## src/rtl/bsg_link_downstream_rx.sv

```systemverilog
// Receive end of the source-synchronous token link: assembles 16-bit beats into
// core words, buffers them in a FIFO and returns credits in batches via a toggling token.
module bsg_link_downstream_rx #(
    parameter int WIDTH_P         = 64,
    parameter int CHANNEL_WIDTH_P = 8,
    parameter int NUM_CHANNELS_P  = 2,
    parameter int FIFO_ELS_P      = 16,
    parameter int TOKEN_BATCH_P   = 8
) (
    input  logic                       clk,
    input  logic                       rst_n,
    input  logic                       io_valid_i,
    input  logic [CHANNEL_WIDTH_P-1:0] io_data_ch0_i,
    input  logic [CHANNEL_WIDTH_P-1:0] io_data_ch1_i,
    output logic                       io_token_o,
    output logic                       core_valid_o,
    output logic [WIDTH_P-1:0]         core_data_o,
    input  logic                       core_yumi_i,
    output logic                       overflow_o,
    output logic [6:0]                 recv_cnt_o,
    output logic [6:0]                 deq_cnt_o
);

    localparam int BEAT_W  = CHANNEL_WIDTH_P * NUM_CHANNELS_P;
    localparam int BEATS   = WIDTH_P / BEAT_W;
    localparam int BCNT_W  = $clog2(BEATS);
    localparam int ADDR_W  = $clog2(FIFO_ELS_P);
    localparam int PTR_W   = ADDR_W + 1;
    localparam int BATCH_W = $clog2(TOKEN_BATCH_P);
    localparam int PART_W  = WIDTH_P - BEAT_W;

    logic [BCNT_W-1:0]  r_beat;
    logic [PART_W-1:0]  r_partial;
    logic [WIDTH_P-1:0] r_mem [FIFO_ELS_P];
    logic [PTR_W-1:0]   r_wr_ptr;
    logic [PTR_W-1:0]   r_rd_ptr;
    logic [BATCH_W-1:0] r_batch;
    logic               r_token;
    logic               r_overflow;
    logic [6:0]         r_recv_cnt;
    logic [6:0]         r_deq_cnt;

    logic               w_last_beat;
    logic               w_word_done;
    logic [WIDTH_P-1:0] w_word;
    logic               w_empty;
    logic               w_full;
    logic               w_pop;
    logic               w_push;
    logic               w_drop;

    assign w_last_beat = (r_beat == BCNT_W'(BEATS - 1));
    assign w_word_done = io_valid_i && w_last_beat;
    // The final beat bypasses the partial register and goes straight into the FIFO.
    assign w_word      = {io_data_ch1_i, io_data_ch0_i, r_partial};
    assign w_empty     = (r_wr_ptr == r_rd_ptr);
    assign w_full      = (r_wr_ptr[ADDR_W] != r_rd_ptr[ADDR_W]) &&
                         (r_wr_ptr[ADDR_W-1:0] == r_rd_ptr[ADDR_W-1:0]);
    assign w_pop       = core_yumi_i && !w_empty;
    // When full, a same-cycle pop frees the slot the new word lands in.
    assign w_push      = w_word_done && (!w_full || core_yumi_i);
    assign w_drop      = w_word_done && !w_push;

    assign core_valid_o = !w_empty;
    assign core_data_o  = r_mem[r_rd_ptr[ADDR_W-1:0]];
    assign io_token_o   = r_token;
    assign overflow_o   = r_overflow;
    assign recv_cnt_o   = r_recv_cnt;
    assign deq_cnt_o    = r_deq_cnt;

    // Beat counter and partial-word assembly.
    always_ff @(posedge clk or negedge rst_n) begin
        if (!rst_n) begin
            r_beat    <= '0;
            r_partial <= '0;
        end else if (io_valid_i) begin
            r_beat <= r_beat + BCNT_W'(1);
            for (int k = 0; k < BEATS - 1; k++) begin
                if (r_beat == BCNT_W'(k)) begin
                    r_partial[k*BEAT_W +: BEAT_W] <= {io_data_ch1_i, io_data_ch0_i};
                end
            end
        end
    end

    // FIFO storage; cleared on reset so the head reads zero.
    always_ff @(posedge clk or negedge rst_n) begin
        if (!rst_n) begin
            for (int i = 0; i < FIFO_ELS_P; i++) begin
                r_mem[i] <= '0;
            end
        end else if (w_push) begin
            r_mem[r_wr_ptr[ADDR_W-1:0]] <= w_word;
        end
    end

    // FIFO pointers, status counters and sticky overflow flag.
    always_ff @(posedge clk or negedge rst_n) begin
        if (!rst_n) begin
            r_wr_ptr   <= '0;
            r_rd_ptr   <= '0;
            r_recv_cnt <= '0;
            r_deq_cnt  <= '0;
            r_overflow <= 1'b0;
        end else begin
            if (w_push) begin
                r_wr_ptr   <= r_wr_ptr + PTR_W'(1);
                r_recv_cnt <= r_recv_cnt + 7'd1;
            end
            if (w_pop) begin
                r_rd_ptr  <= r_rd_ptr + PTR_W'(1);
                r_deq_cnt <= r_deq_cnt + 7'd1;
            end
            if (w_drop) begin
                r_overflow <= 1'b1;
            end
        end
    end

    // Credit return: one token edge per full batch of pops.
    always_ff @(posedge clk or negedge rst_n) begin
        if (!rst_n) begin
            r_batch <= '0;
            r_token <= 1'b0;
        end else if (w_pop) begin
            r_batch <= r_batch + BATCH_W'(1);
            if (r_batch == BATCH_W'(TOKEN_BATCH_P - 1)) begin
                r_token <= ~r_token;
            end
        end
    end

endmodule

```

## config.mk

```make
export PLATFORM = asap7
export DESIGN_NAME = bsg_link_downstream_rx
export DESIGN_NICKNAME = d
export VERILOG_FILES = /design/src/rtl/bsg_link_downstream_rx.sv
export SDC_FILE = /design/constraint.sdc
export NUM_CORES = 2
export LEC_CHECK = 0
export ABC_CLOCK_PERIOD_IN_PS = 730
export BUFFER_PORTS_ARGS = -buffer_cell BUFx2_ASAP7_75t_R
export CAP_MARGIN = 20
export CORE_ASPECT_RATIO = 1.25
export CORE_MARGIN = 1.5
export CORE_UTILIZATION = 46
export CORNER = WC
export DETAILED_ROUTE_END_ITERATION = 6
export GPL_TIMING_DRIVEN = 0
export PLACE_DENSITY = 0.65
export SLEW_MARGIN = 0
export SYNTH_ARGS = -nofsm -noshare
export SYNTH_HDL_FRONTEND = slang
export SYNTH_SLANG_ARGS = --single-unit
```

## constraint.sdc

```tcl
# times in ps, capacitances in fF
create_clock -name clk -period 730 [get_ports clk]
set_input_delay 146 -clock clk [delete_from_list [all_inputs] [get_ports clk]]
set_output_delay 146 -clock clk [all_outputs]
set_load 0.5 [all_outputs]
```

After elaboration in Yosys (flattened, before gate mapping)
Index checks and enable logic that the tools add are counted.
- register bits after elaboration: 1103
- output and inout port bits: 81
- $add $sub $neg: 6
- magnitude comparators: 3
- equal/unequal tests: 7
- muxes and demuxes: 6
- bitwise gates (word level): 3
- reduce and logical (&&, ||, !) cells: 15
- operator list (operator ; number):
    1024-bit bitwise mux ; 1
    64-bit binary-select mux with 4-bit select ; 1
    64-bit demux with 4-bit select ; 1
    64-bit two-way mux ; 3
    7-bit by 1-bit adder with 7-bit output (second input constant) ; 2
    5-bit by 1-bit adder with 5-bit output (second input constant) ; 2
    5-bit greater-or-equal comparator (second input constant) ; 2
    4-bit inverter with 5-bit output ; 2
    2-bit AND reduction ; 4
    1-bit logical AND ; 6
    5-bit == test ; 1
    5-bit by 1-bit < comparator with 1-bit output (second input constant) ; 1
    2-bit == test (second input constant) ; 2
    4-bit == test ; 1
    3-bit by 1-bit adder with 3-bit output (second input constant) ; 1
    3-bit == test (second input constant) ; 1
    1-bit logical NOT ; 3
    2-bit by 1-bit adder with 2-bit output (second input constant) ; 1
    2-bit by 1-bit == test with 1-bit output (second input constant) ; 1
    2-bit logical NOT ; 1
    1-bit logical OR ; 1
    1-bit inequality test ; 1
    1-bit inverter ; 1

Logic depth before layout (Yosys ltp)
- depth in word-level cells: 7
- depth in mapped cells: 9
- depth with buffers taken out: 5

Worst setup path before layout
Ideal clock, no wire load.
- kind: flip-flop to output port
- start point: register r_rd_ptr[1]
- end point: output port core_data_o[40]
- arrival time: 432.6 ps
- path slack: 151.4 ps
- stages on the path, launching flop included: 9
- cell sequence: DFFASRHQNx1 -> BUFx2 -> INVx1 -> AND2x2 -> BUFx2 -> BUFx2 -> AO33x2 -> OR3x1 -> AO21x1
- cells in the longest elaborated chain, start to end: 4
- RTL lines (item ; line ; text):
    start: declaration ; 36 ; logic [PTR_W-1:0] r_rd_ptr;
    start signal: assignment ; 111 ; r_rd_ptr <= r_rd_ptr + PTR_W'(1);
    4-bit inverter with 5-bit output (implied by the code) ; 65 ; assign core_data_o = r_mem[r_rd_ptr[ADDR_W-1:0]];
    64-bit binary-select mux with 4-bit select ; 65 ;
    64-bit two-way mux (implied by the code) (2 in series) ; 65 ;
    end: declaration ; 17 ; output logic [WIDTH_P-1:0] core_data_o,
Every way passes these cells. The select of a mux whose other input is x is not followed.

Worst setup path after layout
- start point: register r_rd_ptr[2]
- end point: output port core_data_o[20]
Same word-level chain as after synthesis.

==> key figures <==
Status
  • Outcome: finished with violations
  • Failing checks: negative setup slack

Global route
  • Total GRT Usage: 0.1709
  • First-pass GRT wire length: 41530 µm
  • M3 Track Usage GR: 0.3585
  • Number of global-route vias before repair: 55252
  • Global route hottest layer: M3
  • M2 usage: 0.3457
  • GR Overflow Total: 0
  • Largest net degree at the start of global routing: 71
  • M4 global-route usage: 0.06863

Worst setup path
  • Critical path startpoint category: flip-flop
  • Reg2reg start: r_rd_ptr[2]
  • Worst path max stage delay: 120 ps
  • Crit-path max FO: 10
  • Worst R2R End: r_mem[765]
  • R2R setup slack: 53 ps
  • CP required: 584 ps
  • R2r worst-path depth: 8
  • Critical path type: reg -> out
  • Crit path DAT: 642 ps
  • Most used cell, CP: BUFx3
  • Worst setup path startpoint: r_rd_ptr[2]
  • Setup crit end kind: output pin
  • CP Cell Sequence: BUFx6f > BUFx3 > NAND2x1 > BUFx3 > OA33x2 > AND3x1 > BUFx2
  • CP max stage cell: DFFASRHQNx1

Finish
  • Share of cells above drive strength 1: 0.2435
  • Final Cell Area: 971.9 µm²
  • Most frequent cells in the layout: 1103 x DFFASRHQNx1, 1103 x TIEHIx1, 755 x NAND2x1
  • Number of fill cells: 9545
  • Core Util, Final: 0.5297
  • Layout area overhead: 14.31%
  • Non-Filler Instances: 7564
  • Fin nets: 7090
  • N_diodes: 0

Timing
  • Final WS setup: -58.10 ps
  • Worst slew pin tran: 200.0 ps
  • Slew Limit Fails: 0
  • Min Hold Slack: 22.75 ps
  • Final worst-path cycle share: 1.080
  • Fin. Hold Viols: 0
  • Max Freq: 1269 MHz
  • Max transition margin: 0.3748
  • Final setup fails: 64
  • RSZ-0062 raised after global routing: yes
  • Layout Skew: 17.86 ps
  • Fin crit period: 788.1 ps

CTS
  • Cts bufs inserted: 60
  • Reg clk slew, reported paths: 24 ps
  • Clock Tree Root: BUFx16f
  • Sink Count: 1103
  • Worst skew pair latency: 141 ps
  • TritonCTS clock tree: done
  • Clock buffer depth: 3
  • Htree depth: 2

Yosys
  • Post-synthesis sequential area ratio: 0.4918
  • Total of warnings raised by yosys: 1
  • Yosys reg bits: 1103
  • Mapped Area: 850.2 µm²
  • Post-synthesis average cell area: 0.1468 µm²
  • Syn Inst Count: 5790
  • Yosys cell types: 33

Pwr
  • Pwr Density: 8063 nW/µm²
  • Combinational power share: 0.495
  • Clock network fraction of design power: 0.164
  • Internal: 4.675 mW
  • Peak VDD IR: 3994 µV
  • Flop pwr share: 0.341
  • Switching part of the total power: 0.4022
  • Lkg Pwr: 9663 nW
  • Net Switching: 3.152 mW

Floorplanning
  • Initial Utilization: 0.4634
  • Chip height: 51.07 µm
  • Core Area: 1835 µm²
  • Die area: 2117 µm²
  • Row count: 177
  • # IOs: 101
  • Die Wd: 41.45 µm

Route
  • WL/cell: 4.137 µm
  • Vias: 67712
  • WL M3: 15600 µm
  • M4 wire length: 4903 µm
  • First-pass DRT Iterations: 4
  • Initial DRC count: 1998
  • M2 wire length: 8842 µm
  • Drt drc: 0
  • Final wirelength: 31290 µm
  • Remaining antenna violation count: 0
  • Post-DR vias/cell: 8.952

Placed design
  • Placed Cells: 7436
  • DP HPWL: 22250 µm
  • Routability congestion estimate: 0.6710
  • # port buffers: 83
  • Cell Area, Placed: 925.3 µm²

Run
  • MaxCap Viol Count: 0

Hold path
  • Hold Path Class: in -> async
[power groups by stage]
stage               Clock [mW]  Sequential (mW)  Combinational [mW]
floorplan                    0             2.64                2.57
global placement             0             2.79                3.55
detailed placement           0             2.70                3.58
CTS                       1.28             2.67                3.76
global route              1.32             2.70                3.93
finish                    1.29             2.67                3.88
[Yosys cell counts]
library cell | n | area [µm²]
BUFx4f | 18 | 2.100
AND2x4 | 2 | 0.2916
OA31x2 | 1 | 0.2187
AO33x2 | 75 | 10.94
OR4x1 | 39 | 3.980
AO21x2 | 25 | 2.552
XOR2x2 | 8 | 1.283
BUFx3 | 105 | 9.185
AND3x1 | 735 | 64.30
AO21x1 | 301 | 26.33
OR3x1 | 71 | 6.211
AND4x1 | 1 | 0.1021
AO211x2 | 2 | 0.4666
OR2x2 | 2 | 0.1750
TIEHIx1 | 1 | 0.04374
AND5x1 | 4 | 0.4666
NOR2x1 | 103 | 9.010
OA33x2 | 31 | 4.520
BUFx6f | 24 | 3.499
INVx1 | 438 | 19.16
AOI21x1 | 724 | 84.45
OAI21x1 | 3 | 0.3499
OR5x1 | 4 | 0.4666
BUFx12f | 11 | 2.887
AO32x1 | 8 | 0.9331
NAND2x2 | 13 | 1.895
BUFx2 | 473 | 34.48
DFFASRHQNx1 | 1103 | 418.1
OA211x2 | 335 | 39.07
OA21x2 | 140 | 14.29
NAND2x1 | 756 | 66.13
XNOR2x2 | 25 | 4.010
AND2x2 | 209 | 18.28
[layout make-up]
class | instances | area (µm²) | share of cell area
Sequential cell | 1103 | 418.1 | 0.4302
Multi-Input combinational cell | 3617 | 361.0 | 0.3714
Buffer | 631 | 62.81 | 0.06463
Tie cell | 1103 | 48.25 | 0.04964
Clock buffer | 87 | 30.53 | 0.03141
Inverter | 438 | 19.30 | 0.01986
Timing Repair Buffer | 116 | 15.64 | 0.01610
Tap cell | 443 | 12.92 | 0.01329
Clock inverter | 26 | 3.339 | 0.003435
[through the flow]
stage / setup slack (ps) / power [mW] / setup TNS, ps
floorplan: 151.4 / 5.215 / 0
global placement: -3187 / 6.338 / -3345280
detailed placement: -45.50 / 6.278 / -817.2
CTS: -47.41 / 7.708 / -2591
global route: -60.83 / 7.954 / -3247
finish: -58.10 / 7.837 / -2887
[critical path: cells and delay by family, from the launching register on]
family	cells	cell delay [ps]
buf+inv	4	199
flops	1	120
simple gates	2	116
compound gates	1	55
[timing repair]
action / in CTS / in global routing
endpoints found under the setup margin: 64 / 64
endpoints found under the hold margin: 5 / 0
setup buffers: 8 / 1
hold buffers: 1 / 0
pin swaps: 1 / 1
cloned: 4 / 1
resized for setup: 401 / 22
[how the worst max path moves through the flow]
stage / end / slack, ps / depth (start not counted)
2_1_floorplan: core_data_o[40] / 151 / 8
3_3_place_gp: r_mem[995] / -3187 / 1
3_5_place_dp: core_data_o[18] / -45 / 9
4_1_cts: core_data_o[20] / -47 / 8
5_1_grt: core_data_o[23] / -61 / 9
6_report: core_data_o[20] / -58 / 7
[sequential cells by signal, indices dropped and copies added, names as in the netlist]
register / count
recv_cnt_o: 7
io_token_o: 1
r_rd_ptr: 5
deq_cnt_o: 7
r_partial: 48
overflow_o: 1
r_wr_ptr: 5
r_mem: 1024
r_beat: 2
r_batch: 3
[routing by layer]
layer,vias to the layer above,part of all wire
M2,39016,0.28
M1,21033,-
M3,6800,0.50
M5,46,0.055
M7,-,0.0034
M4,792,0.16
M6,25,0.0036
[kinds of logic (layout without fill, tap and decap cells)]
| group | Yosys count | after routing | share of synthesized area |
|---|---|---|---|
| AO/OA/AOI/OAI | 1645 | 1645 | 0.2166 |
| other | 1 | 1103 | 0.00005145 |
| AND/OR/NAND/NOR | 1939 | 1939 | 0.2015 |
| buffers and inverters | 1069 | 1298 | 0.08387 |
| flip-flops | 1103 | 1103 | 0.4918 |
| XOR/XNOR | 33 | 33 | 0.006225 |
Power figures use the tool's default switching activity.
